==> config.mk <==
export PLATFORM = ihp-sg13g2
export DESIGN_NAME = sonic_vc_tx_width_down
export DESIGN_NICKNAME = d
export VERILOG_FILES = /design/src/rtl/sonic_vc_tx_width_down.sv
export SDC_FILE = /design/constraint.sdc
export NUM_CORES = 1
export LEC_CHECK = 0
export ABC_AREA = 1
export BUFFER_PORTS_ARGS = -buffer_cell sg13g2_buf_2
export CAP_MARGIN = 20
export CORE_UTILIZATION = 45
export CTS_CLUSTER_SIZE = 5
export DETAILED_ROUTE_END_ITERATION = 16
export PLACE_DENSITY = 0.73
export SETUP_SLACK_MARGIN = 0.05
export SYNTH_ARGS = -nofsm -noshare
export SYNTH_HDL_FRONTEND = slang
export SYNTH_SLANG_ARGS = --single-unit
==> constraint.sdc <==
create_clock -name clock -period 1.4 [get_ports clock]
set_clock_uncertainty 0.05 [all_clocks]
set_input_delay 0.07 -clock clock [delete_from_list [all_inputs] [get_ports clock]]
set_output_delay 0.07 -clock clock [all_outputs]
set_load 0.03 [all_outputs]
==> src/rtl/sonic_vc_tx_width_down.sv <==
// sonic_vc_tx_width_down
// ----------------------
// Splits a 128-bit Avalon-ST packet stream into a 64-bit stream. Each 128-bit
// beat is emitted as two 64-bit words, upper half first. The exception is an
// EOP beat whose second half is entirely unused (empty >= 2). That beat needs
// only one output word.
//
// The block holds a single 128-bit beat. All source-side outputs come straight
// from that holding register and the state, so no combinational path runs from
// the sink inputs to the source outputs. A new sink beat is accepted on the same
// cycle the last word of the held beat leaves. This sustains one sink beat per
// two cycles with no bubble.
//
// Ports
//   clock, reset                  : clock and synchronous active-high reset
//   avalonst_sink_*               : 128-bit input stream (ready latency 0)
//   avalonst_source_*             : 64-bit output stream (ready latency 0)
//   pkt_count                     : number of packets emitted (EOP transfers)
//
// Configuration
//   SONIC_VC_TX_PKT_CNT_EN : when defined, pkt_count is a wrapping 32-bit
//                            counter of emitted EOP words. Otherwise it is
//                            tied to 0 and no counter exists.

module sonic_vc_tx_width_down (
    input  logic         clock,
    input  logic         reset,
    input  logic [127:0] avalonst_sink_data,
    input  logic [1:0]   avalonst_sink_empty,
    input  logic         avalonst_sink_startofpacket,
    input  logic         avalonst_sink_endofpacket,
    input  logic         avalonst_sink_error,
    input  logic         avalonst_sink_valid,
    output logic         avalonst_sink_ready,
    output logic [63:0]  avalonst_source_data,
    output logic         avalonst_source_empty,
    output logic         avalonst_source_startofpacket,
    output logic         avalonst_source_endofpacket,
    output logic         avalonst_source_error,
    output logic         avalonst_source_valid,
    input  logic         avalonst_source_ready,
    output logic [31:0]  pkt_count
);

    typedef enum logic [1:0] {
        EMPTY = 2'd0,
        HI    = 2'd1,
        LO    = 2'd2
    } state_t;

    state_t       state;
    state_t       state_next;

    logic [127:0] held_data;
    logic [1:0]   held_empty;
    logic         held_sop;
    logic         held_eop;
    logic         held_error;

    logic         single_out;
    logic         sink_xfer;
    logic         source_xfer;

    // An EOP beat with two or three unused words has nothing in its lower half.
    assign single_out  = held_eop && held_empty[1];

    assign sink_xfer   = avalonst_sink_valid && avalonst_sink_ready;
    assign source_xfer = avalonst_source_valid && avalonst_source_ready;

    // State register.
    always_ff @(posedge clock) begin
        if (reset) begin
            state <= EMPTY;
        end else begin
            state <= state_next;
        end
    end

    // Holding register. It reloads only when the previous beat is fully
    // drained, because sink_ready is never high while a word is still pending.
    always_ff @(posedge clock) begin
        if (reset) begin
            held_data  <= '0;
            held_empty <= '0;
            held_sop   <= 1'b0;
            held_eop   <= 1'b0;
            held_error <= 1'b0;
        end else if (sink_xfer) begin
            held_data  <= avalonst_sink_data;
            held_empty <= avalonst_sink_empty;
            held_sop   <= avalonst_sink_startofpacket;
            held_eop   <= avalonst_sink_endofpacket;
            held_error <= avalonst_sink_error;
        end
    end

    // Next-state and output decode. sink_ready looks at source_ready only when
    // the current word is the last one of the held beat. In that case the new
    // beat replaces the held beat on the same edge the last word leaves.
    always_comb begin
        state_next                    = state;
        avalonst_sink_ready           = 1'b0;
        avalonst_source_valid         = 1'b0;
        avalonst_source_data          = '0;
        avalonst_source_startofpacket = 1'b0;
        avalonst_source_endofpacket   = 1'b0;
        avalonst_source_empty         = 1'b0;

        unique case (state)
            EMPTY: begin
                avalonst_sink_ready = 1'b1;
                if (sink_xfer) begin
                    state_next = HI;
                end
            end
            HI: begin
                avalonst_source_valid         = 1'b1;
                avalonst_source_data          = held_data[127:64];
                avalonst_source_startofpacket = held_sop;
                avalonst_source_endofpacket   = single_out;
                avalonst_source_empty         = single_out && held_empty[0];
                avalonst_sink_ready           = single_out && avalonst_source_ready;
                if (source_xfer) begin
                    if (!single_out) begin
                        state_next = LO;
                    end else if (sink_xfer) begin
                        state_next = HI;
                    end else begin
                        state_next = EMPTY;
                    end
                end
            end
            LO: begin
                avalonst_source_valid         = 1'b1;
                avalonst_source_data          = held_data[63:0];
                avalonst_source_startofpacket = 1'b0;
                avalonst_source_endofpacket   = held_eop;
                avalonst_source_empty         = held_eop && held_empty[0];
                avalonst_sink_ready           = avalonst_source_ready;
                if (source_xfer) begin
                    state_next = sink_xfer ? HI : EMPTY;
                end
            end
            default: begin
                state_next = EMPTY;
            end
        endcase

        // Nothing is accepted while reset is asserted.
        if (reset) begin
            avalonst_sink_ready = 1'b0;
        end
    end

    // Error is reported only on the word that closes the packet.
    assign avalonst_source_error = held_error && avalonst_source_endofpacket;

`ifdef SONIC_VC_TX_PKT_CNT_EN
    logic [31:0] pkt_count_q;

    // Counts emitted packets. The counter wraps naturally at 2^32.
    always_ff @(posedge clock) begin
        if (reset) begin
            pkt_count_q <= '0;
        end else if (source_xfer && avalonst_source_endofpacket) begin
            pkt_count_q <= pkt_count_q + 32'd1;
        end
    end

    assign pkt_count = pkt_count_q;
`else
    assign pkt_count = 32'd0;
`endif

endmodule
### Word-level counts from Yosys, hierarchy flattened

Index checks and enable logic that the tools add are counted.

* bits in read-only memories: 0
* bits of input ports: 137
* memories kept: 0
* bits in latches: 0
* logic and storage cells: 34
* bits in registers: 135
* output and inout bits: 102
* bits in writable memories: 0

* bitwise logic cells: 0
* $add $sub $neg: 0
* multiply operators: 0
* reductions and logical operators: 10
* eq/ne operators: 5
* $lt $le $gt $ge: 0
* div/mod/pow operators: 0
* multiplexer cells: 13
* shifts and indexed selects: 0

Operator list (count)
* 64-bit case mux with 2 select lines: 1
* 2-bit 2-to-1 mux: 4
* 1-bit logical AND: 7
* 2-bit != test, second input constant: 3
* 2-bit case mux with 3 select lines: 1
* 1-bit 2-to-1 mux: 4
* 1-bit case mux with 2 select lines: 2
* 1-bit case mux with 3 select lines: 1
* 3-bit AND reduction: 1
* 2-bit by 1-bit equality test with 1-bit output, second input constant: 1
* 2-bit equality test, second input constant: 1
* 2-bit logical NOT: 1
* 2-bit OR reduction: 1

### Longest topological paths before layout

Gate-level depths: netlist (run 1).

* depth after elaboration: 9
* depth in mapped cells: 11
* mapped depth without buffers: 7

### Worst setup path after synthesis (run 1)

Ideal clock, no wire load.

* path type: register -> register
* start point: register held_eop
* end point: register held_data[64]
* setup slack: 329 ps
* buffers on the path: 4
* cell stages (with the launch flop): 11
* required time: 1229 ps
* arrival time: 900 ps
* period minus slack after synthesis: 1071 ps
* setup time: 121 ps
* cells stage by stage: dfrbpq_1 > nand2_2 > o21ai_1 > buf_4 > nand3_1 > buf_4 > buf_8 > buf_8 > nand2_1 > nand2_1 > nor2b_1

* cells in the longest elaborated chain, start to end: 5

Ends and longest elaborated chain
* from (decl): RTL line 57 `logic held_eop;`
* from (signal assigned): RTL line 92 `held_eop <= avalonst_sink_endofpacket;`
* 1-bit logical AND: RTL line 65 `assign single_out = held_eop && held_empty[1];`
* 1-bit logical AND: RTL line 122 `avalonst_sink_ready = single_out && avalonst_source_ready;`
* 1-bit case mux with 3 select lines: RTL line 109 `unique case (state)`
* 1-bit 2-to-1 mux: RTL line 150 `if (reset) begin`
* 1-bit logical AND: RTL line 67 `assign sink_xfer = avalonst_sink_valid && avalonst_sink_ready;`
* to (signal assigned): RTL line 89 `held_data <= avalonst_sink_data;`
* to (decl): RTL line 54 `logic [127:0] held_data;`

Every way passes these cells.
A chain may end at the register's enable or synchronous reset.

### Final worst setup path (run 1)

* start point: register state[1]
* end point: register held_data[92]

* cells in the longest elaborated chain, start to end: 4
* elaborated cells between the ends (all ways): 6
* those cells by class: eq/ne (2); mux (2); reduce/logical (2)

Ends and longest elaborated chain
* from (decl): RTL line 51 `state_t state;`
* from (signal assigned): RTL line 75 `state <= state_next;`
* 2-bit equality test (tied with other cells): RTL line 109
* 1-bit case mux with 3 select lines (*): RTL line 109
* 1-bit 2-to-1 mux (*): RTL line 150
* 1-bit logical AND (*): RTL line 67

Mark *: on every way between the ends. The rest lies on a longest branch, timed or not.

==> results of run 1 <==
cells in the mapped netlist:
cell type | number | share of area, %
nand2_1 | 335 | 16
inv_1 | 268 | 9.8
dfrbpq_1 | 135 | 44
nor2b_1 | 135 | 8.2
nand4_1 | 133 | 9.7
buf_1 | 87 | 4.2
o21ai_1 | 65 | 3.9
buf_2 | 23 | 1.4
buf_8 | 7 | 1.1
a21oi_1 | 4 | 0.24
buf_4 | 3 | 0.29
nor2_1 | 3 | 0.15
nand2b_1 | 2 | 0.12
nand3_1 | 2 | 0.12
and2_1 | 1 | 0.061
inv_2 | 1 | 0.049
inv_4 | 1 | 0.073
nand2_2 | 1 | 0.073
tiehi | 1 | 0.049
tielo | 1 | 0.049
registers in the layout (all words and copies together) (netlist names):
| name | count |
|---|---|
| held_data | 128 |
| held_empty | 2 |
| state | 2 |
| held_eop | 1 |
| held_error | 1 |
| held_sop | 1 |
layer usage:
layer   track usage (%)  up-vias
Metal1                -     4807
Metal2             27.5     3988
Metal3             15.2      285
Metal4            0.456        5
Metal5                0        -
cell families (layout without fill, tap and decap cells):
kind of cell,after synthesis,count (layout),synth area share (%)
buffers and inverters,390,839,16.9
AO/OA/AOI/OAI,69,69,4.18
other,2,167,0.0970
AND/OR/NAND/NOR,612,612,34.6
flip-flops,135,135,44.2
area by class of cell:
class | instances | area, sq um | area share (%)
Multi-Input combinational cell | 681 | 6140 | 26.0
Timing Repair Buffer | 513 | 6600 | 28.0
Clock inverter | 7 | 38.1 | 0.161
Sequential cell | 135 | 6620 | 28.1
Inverter | 270 | 1490 | 6.31
Tie cell | 167 | 1210 | 5.14
Clock buffer | 49 | 1500 | 6.37
worst max path at each step:
| stage | start | endpoint | slack, ns | depth (start not counted) |
|---|---|---|---|---|
| after floorplan | held_eop$_SDFFE_PP0P_ | held_data[64]$_SDFFE_PP0P_ | 0.33 | 10 |
| final | state[1]$_SDFFE_PP0P_ | held_data[92]$_SDFFE_PP0P_ | 0.04 | 9 |
| after detailed placement | held_eop$_SDFFE_PP0P_ | held_data[57]$_SDFFE_PP0P_ | 0.04 | 9 |
| after global routing | state[0]$_SDFFE_PP0P_ | avalonst_sink_ready | -0.06 | 8 |
| after CTS | state[1]$_SDFFE_PP0P_ | avalonst_source_data[60] | 0.02 | 7 |
| after global placement | held_eop$_SDFFE_PP0P_ | held_data[49]$_SDFFE_PP0P_ | 0.08 | 7 |
worst max-delay path: stages, from the launching register on:
cell	delay, ns
dfrbpq_2	0.20
buf_1	0.07
o21ai_1	0.12
buf_2	0.12
buf_8	0.08
buf_1	0.13
buf_2	0.14
buf_2	0.12
nand4_1	0.12
nor2b_1	0.10
power by group through the flow:
stage                     Clock (mW)  Sequential (mW)  Combinational [mW]
after floorplan                    0             5.65               0.807
after global placement             0             5.66                1.14
after detailed placement           0             5.67                1.16
after CTS                       4.88             5.63                1.44
after global routing            5.06             5.66                1.80
final                           4.82             5.65                1.65
placed cells by master (no fill, tap or decap), types with 3 or more instances in the layout:
| cell type | count |
|---|---|
| buf_4 | 12 |
| buf_8 | 60 |
| inv_4 | 3 |
| nand4_1 | 133 |
| buf_2 | 241 |
| dlygate4sd3_1 | 135 |
| buf_1 | 80 |
| nand2_2 | 84 |
| tielo | 32 |
| dfrbpq_2 | 3 |
| inv_1 | 273 |
| buf_16 | 34 |
| nand2_1 | 252 |
| dfrbpq_1 | 132 |
| o21ai_1 | 65 |
| tiehi | 135 |
| nor2b_1 | 133 |
per-stage QoR:
step | TNS [ns] | total power, mW
floorplan | 0 | 6.46
global placement | 0 | 6.81
detailed placement | 0 | 6.83
CTS | 0 | 12.0
global route | -0.922 | 12.5
finish | 0 | 12.1
timing repair:
item,CTS,global route
setup buffers,10,10
pin swaps,5,14
endpoints found under the hold margin,135,0
gates resized for setup,68,182
endpoints found under the setup margin,79,194
hold buffers,135,0
cloned,0,0
==> run metrics, run 1 <==
Total Routing Usage GR 10.4%; flops & latches, synth 135; Tap Count 0; Comb pwr share 13.6%; initial core utilization 46.3%; TritonCTS Buffers 49; Post-Place Setup Slack 0.0411 ns; final instance area 23,600 sq um; Hold Fails Final Rpt 0; Max Cap Viol 0; total gr overflow 0; slew at the pin with the worst max-slew slack 0.207 ns; DRT Wirelength 39.5 mm; Routed Antenna Nets 0; Metal4 Routed Length 1.79 mm; highest metal used Metal5; Root Buffer buf_8; Setup-failing EPs final 0; worst-path fanout max 7; worst path arrival time 1.56 ns; Rows 47; dpl cell area 18,300 sq um; Power Dens Cells 514 nW/um^2; Slew Limit Fails 0; Reg power frac 46.6%; Ys Warns 1; Longest Clk Path Bufs 3; Placed Cells 1,612; Layout fillers 1,506; Pre-Repair DR Iteration Count 5; worst hold path cell count 4; antenna diode count 0; required time worst endpoint 1.60 ns; switching pwr 2.32 mW; Worst-path clk slew 0.03 ns; VDD IR-drop max 8.92 mV; Leak 751 nW; die area 47,200 sq um; Startpoint Class flip-flop; unique cell type count in the Yosys netlist 20; minimum clock period 1.36 ns; Reg2Reg Depth 9; flop-to-flop setup slack 0.04 ns; CTS Sinks 135; worst hold path class in -> reg; GPL Wtd Cong 0.545; RSZ-0062 raised after global routing yes; Hold Startpoint avalonst_sink_valid; post-route insts no fill 1,822; Post-DP HPWL 27.1 mm; initial antenna violation count 0; NumNets Final 1,954; port buffer count 206; worst skew pair latency 0.36 ns; synth-to-layout area growth 57.7%; DR vias 9,085; Hold EP held_data[108]$_SDFFE_PP0P_; Slew Limit Headroom 91.8%; status finished with violations; Crit Path Class reg -> reg; DR WL Metal3 15.5 mm; Core ar. 32,300 sq um; R2R Path End held_data[92]$_SDFFE_PP0P_; Int Pwr 9.80 mW; clock network fraction of design power 39.8%; fmax 737 MHz; vias in the first global route 8,749; failing checks fanout limit; Crit. End Element flip-flop; post-synthesis sequential area ratio 44.2%; Mapped Area 15,000 sq um; io pins 239; fraction of layout cells with a size suffix above 1 24.4%; max-fanout violation count 1; Crit Reg-Reg Startpoint state[1]$_SDFFE_PP0P_; DR vias/cell 4.99; largest net degree at the start of global routing 17; H-tree lvl count 5; Post-Syn Instances 1,208; die height 217 um; switching share of total power 19.2%; CTS tree done; final worst slack 0.0423 ns; DRC viols 0; Die W 217 um; fin util 73.0%; WHS 0.0740 ns; DRT iter0 DRCs 457; fin crit share 97.0%; routed length per instance 21.7 um; global-route wire length before repair 57.8 mm; wire length on Metal2 22.2 mm; post-synthesis area per instance 12.4 sq um
No activity file was read; power rests on OpenSTA's default activity.
==> run 2: changes to the inputs <==
- CORE_UTILIZATION: 45 -> 55
- PLACE_DENSITY: 0.73 -> 0.86
==> run metrics, run 2 (same netlist as run 1, synthesis figures left out) <==
status finished with violations; failing checks fanout limit, setup timing; DR vias/cell 5.67 (+14%); worst skew pair latency 0.36 ns (about the same); Total Routing Usage GR 14.7% (+4.3 points); Setup-failing EPs final 2 (+2); Slew Limit Headroom 91.7% (about the same); fin util 88.8% (+16 points); clock network fraction of design power 39.7% (about the same); Routed Antenna Nets 0 (unchanged); TritonCTS Buffers 49 (unchanged); delay-heaviest family, CP buffers and inverters; DRC viols 0 (unchanged); DRT Wirelength 48.1 mm (+22%); Rows 43 (-8.5%); global-route wire length before repair 67.0 mm (+16%); VDD IR-drop max 9.81 mV (+10%); Startpoint Class flip-flop; initial core utilization 55.9% (+9.6 points); switching share of total power 20.3% (+1.1 points); Core ar. 26,800 sq um (-17%); Root Buffer buf_8; worst hold path class in -> reg; fin crit share 104% (+6.6 points); fmax 690 MHz (-6.3%); worst path arrival time 1.64 ns (+0.08 ns); Slew Limit Fails 0 (unchanged); Top reg by flops held_data; Layout fillers 770 (-49%); antenna diode count 0 (unchanged); slowest library cell on the worst path dfrbpq_2; Int Pwr 9.83 mW (+0.31%); NumNets Final 1,964 (+0.51%); slew at the pin with the worst max-slew slack 0.207 ns (+0.000624 ns); fraction of layout cells with a size suffix above 1 22.9% (-1.4 points); DRT iter0 DRCs 1,138 (+150%); DR vias 10,396 (+14%); Tap Count 0 (unchanged); Fin Setup TNS -0.0513 ns (-0.0513 ns); crit path buf inv count 6 (unchanged); final instance area 23,800 sq um (+0.74%); Power Dens Cells 519 nW/um^2 (+0.93%); post-route insts no fill 1,832 (+0.55%); Post-DP HPWL 26.5 mm (-2.4%); final worst slack -0.0497 ns (-0.0920 ns); Crit. End Element flip-flop; RSZ-0062 raised after global routing yes; switching pwr 2.50 mW (+7.5%); commonest non-fill, non-tap cell in the layout nand2_1; vias in the first global route 9,438 (+7.9%); CTS Sinks 135 (unchanged); Leak 460 nW (-39%); H-tree lvl count 5 (unchanged); CTS tree done; die area 40,000 sq um (-15%); Pre-Repair DR Iteration Count 5 (unchanged); top flop regs held_data (128), held_empty (2), state (2); synth-to-layout area growth 58.9%; Worst-path clk slew 0.03 ns (about the same); sequence of cells on the critical path buf_1 > o21ai_1 > buf_1 > nand3_1 > buf_4 > buf_16 > buf_8 > buf_2 > nand2_1 > nand2_1 > nor2b_1; Die W 200 um (-8.0%); Max stage delay on crit path 0.20 ns (about the same); die height 200 um (-8.0%); max reg flops 128 (unchanged); io pins 239 (unchanged); worst-path fanout max 8 (+1); required time worst endpoint 1.59 ns (about the same); Comb pwr share 14.4% (+0.8 points); initial antenna violation count 0 (unchanged); Placed Cells 1,615 (+0.19%); commonest non-fill, non-tap cells in the layout nand2_1, inv_1, buf_2; Reg power frac 45.9% (-0.7 points); Hold Fails Final Rpt 0 (unchanged); max-fanout violation count 1 (unchanged); minimum clock period 1.45 ns (+0.0920 ns); largest net degree at the start of global routing 17 (unchanged); port buffer count 206 (unchanged); routed length per instance 26.2 um (+21%); GPL Wtd Cong 0.548 (+0.61%); Crit Path Class reg -> reg; total gr overflow 0 (unchanged); WHS 0.0479 ns (-0.0261 ns); Max Cap Viol 0 (unchanged); Longest Clk Path Bufs 3 (unchanged); dpl cell area 18,200 sq um (about the same)
==> run 2: cell count changes in the layout (fill, tap and decap cells not counted), sizes merged <==
cell,previous run,this run
buf,427,437
==> run 2: tightest hold or removal path: stages <==
cell,delay [ns]
buf_2,0.14
nand4_1,0.09
nor2b_1,0.09
==> run 2: final cells by class <==
cell class                      count  area, sq um  area share [%]
Clock buffer                       49         1500            6.33
Inverter                          270         1490            6.26
Multi-Input combinational cell    681         6020            25.3
Clock inverter                      7         38.1           0.160
Timing Repair Buffer              523         6890            29.0
Sequential cell                   135         6620            27.8
Tie cell                          167         1210            5.10
==> run 2: timing repair <==
item | 4_1_cts | 5_1_grt
hold buffers | 135 | 0
endpoints found under the setup margin | 70 | 191
hold endpoints to repair | 135 | 0
pin swaps | 8 | 21
resized for setup | 73 | 174
setup buffers | 10 | 19
==> run 2: power groups by stage <==
| stage | Clock (mW) | Sequential, mW | Combinational [mW] |
|---|---|---|---|
| 2_1_floorplan | 0 | 5.65 | 0.807 |
| 3_3_place_gp | 0 | 5.66 | 1.13 |
| 3_5_place_dp | 0 | 5.67 | 1.16 |
| 4_1_cts | 4.85 | 5.64 | 1.45 |
| 5_1_grt | 5.07 | 5.67 | 1.91 |
| 6_report | 4.90 | 5.65 | 1.77 |
==> run 2: metal layers <==
metal   vias up  track usage [%]  wire [um]  share of wire (%)
Metal3      802             19.0      16800                 35
Metal4       10             2.40       5840                 12
Metal2     4757             39.9      25400                 53
Metal1     4827                -          -                  -
Metal5        -                0         19              0.040
==> run 2: worst paths after layout <==
check / startpoint / endpoint / slack [ns] / cells after the start
setup / recovery: state[1]$_SDFFE_PP0P_ / held_data[82]$_SDFFE_PP0P_ / -0.05 / 11
hold / removal: avalonst_sink_valid / held_data[42]$_SDFFE_PP0P_ / 0.05 / 3
setup reg to reg: state[1]$_SDFFE_PP0P_ / held_data[82]$_SDFFE_PP0P_ / -0.05 / 11
hold reg to reg: held_data[52]$_SDFFE_PP0P_ / held_data[52]$_SDFFE_PP0P_ / 0.30 / 4
==> run 2: through the flow <==
stage / total power [mW] / worst slack [ns]
floorplan: 6.46 / 0.329
global placement: 6.79 / 0.115
detailed placement: 6.83 / 0.0909
CTS: 11.9 / 0.0275
global route: 12.6 / -0.150
finish: 12.3 / -0.0497
==> run 3: changes to the inputs <==
- CORE_ASPECT_RATIO: default -> 1.1
==> run metrics, run 3 (same netlist as run 1, synthesis figures left out) <==
Power Dens Cells 523 nW/um^2 (+0.86%); die area 40,000 sq um (about the same); Total Power 12.2 mW (-1.1%); top flop regs held_data (128), held_empty (2), state (2); fin crit share 98.9% (-4.6 points); DRC viols 0 (unchanged); Max stage delay on crit path 0.19 ns (about the same); failing checks fanout limit; status finished with violations; required time worst endpoint 1.28 ns (-0.31 ns); fin util 87.3% (-1.5 points); Int Pwr 9.76 mW (-0.72%); worst hold path class in -> reg; Slew Limit Headroom 92.1% (+0.38 points); GPL Wtd Cong 0.537 (-2.0%); Longest Clk Path Bufs 3 (unchanged); initial antenna violation count 0 (unchanged); Pre-Repair DR Iteration Count 5 (unchanged); DR vias/cell 5.57 (-1.9%); fraction of layout cells with a size suffix above 1 22.5% (-0.43 points); Placed Cells 1,611 (-0.25%); commonest non-fill, non-tap cells in the layout nand2_1, inv_1, buf_2; DR vias 10,119 (-2.7%); VDD IR-drop max 14.4 mV (+47%); Hold Fails Final Rpt 0 (unchanged); slew at the pin with the worst max-slew slack 0.198 ns (-0.00957 ns); switching share of total power 20.0% (-0.31 points); synth-to-layout area growth 55.8%; DRT iter0 DRCs 960 (-16%); global-route wire length before repair 66.6 mm (-0.49%); vias in the first global route 9,462 (+0.25%); H-tree lvl count 5 (unchanged); switching pwr 2.43 mW (-2.6%); routed length per instance 25.6 um (-2.4%); antenna diode count 0 (unchanged); Worst-path clk slew 0.02 ns (about the same); worst path arrival time 1.26 ns (-0.38 ns); Max Cap Viol 0 (unchanged); slowest library cell on the worst path dfrbpq_2; sequence of cells on the critical path inv_4 > nand2_2 > buf_8 > buf_16 > buf_16 > o21ai_1 > buf_2; Setup-failing EPs final 0 (-2); Worst Setup SP state[1]$_SDFFE_PP0P_; io pins 239 (unchanged); dpl cell area 18,300 sq um (+0.15%); Leak 476 nW (+3.6%); CTS tree done; Crit Path Class reg -> out; max reg flops 128 (unchanged); Tap Count 0 (unchanged); NumNets Final 1,950 (-0.71%); Core ar. 26,700 sq um (-0.23%); Total Routing Usage GR 14.7% (about the same); WHS 0.192 ns (+0.144 ns); Slew Limit Fails 0 (unchanged); initial core utilization 56.0% (+0.13 points); clock network fraction of design power 39.9% (+0.2 points); total gr overflow 0 (unchanged); TritonCTS Buffers 49 (unchanged); Post-DP HPWL 26.6 mm (+0.52%); DRT Wirelength 46.5 mm (-3.2%); die height 208 um (+4.0%); worst hold path cell count 3 (unchanged); Crit. End Element primary output; final instance area 23,300 sq um (-2.0%); minimum clock period 1.38 ns (-0.0650 ns); RSZ-0062 raised after global routing yes; Crit Reg-Reg Startpoint held_eop$_SDFFE_PP0P_; crit path buf inv count 5 (-1); Top reg by flops held_data; CTS Sinks 135 (unchanged); Die W 192 um (-3.8%); commonest non-fill, non-tap cell in the layout nand2_1; Comb pwr share 13.7% (-0.7 points); port buffer count 206 (unchanged); delay-heaviest family, CP buffers and inverters; max-fanout violation count 1 (unchanged); largest net degree at the start of global routing 17 (unchanged); Rows 45 (+4.7%); Reg power frac 46.4% (+0.5 points); Root Buffer buf_8; worst-path fanout max 7 (-1); Startpoint Class flip-flop; fmax 722 MHz (+4.7%); Routed Antenna Nets 0 (unchanged); Hold Startpoint reset; most frequent CP cell buf_16; Layout fillers 779 (+1.2%); WP depth 7 (-4); worst skew pair latency 0.37 ns (about the same); Reg2Reg Depth 10 (-1); post-route insts no fill 1,818 (-0.76%)
[run 3: layer usage]
metal / global-route usage (%) / routed length, um / vias up
Metal5: 0 / 20 / -
Metal4: 2.64 / 5880 / 5
Metal3: 18.2 / 15900 / 734
Metal2: 40.8 / 24700 / 4584
Metal1: - / - / 4796
[run 3: path summary, 6_finish.rpt]
path / to / slack, ns
min reg2reg: held_sop$_SDFFE_PP0P_ / 0.30
max reg2reg: held_data[117]$_SDFFE_PP0P_ / 0.08
min: state[1]$_SDFFE_PP0P_ / 0.19
max: avalonst_source_data[58] / 0.02
[run 3: repair_timing]
item | 4_1_cts | 5_1_grt
gates resized for setup | 57 | 128
pin swaps | 6 | 19
setup buffers | 7 | 8
hold endpoints to repair | 135 | 0
hold buffers | 136 | 0
setup endpoints to repair | 73 | 160
[run 3: layout make-up]
class | instances | area [sq um] | area share, %
clock buffers | 49 | 1500 | 6.45
clock inverters | 7 | 38.1 | 0.163
inverters | 270 | 1480 | 6.37
multi-input cells | 681 | 6050 | 25.9
flip-flops and latches | 135 | 6620 | 28.4
tie cells | 167 | 1210 | 5.20
repair buffers | 509 | 6400 | 27.5
[run 3: worst min-delay path: cells and delay by family]
family | cells | cell delay, ns
compound gates | 1 | 0.03
buf+inv | 2 | 0.47
[run 3: through the flow]
step                worst slack, ns  TNS (ns)
global route                -0.0751     -1.14
global placement             0.0651         0
CTS                          0.0269         0
finish                       0.0153         0
detailed placement           0.0542         0
floorplan                     0.329         0
[run 3: power by group through the flow]
| stage | Combinational, mW | Clock (mW) | Sequential [mW] |
|---|---|---|---|
| finish | 1.67 | 4.86 | 5.66 |
| global route | 1.81 | 5.05 | 5.67 |
| CTS | 1.45 | 4.83 | 5.63 |
| detailed placement | 1.17 | 0 | 5.67 |
| global placement | 1.14 | 0 | 5.66 |
| floorplan | 0.807 | 0 | 5.65 |
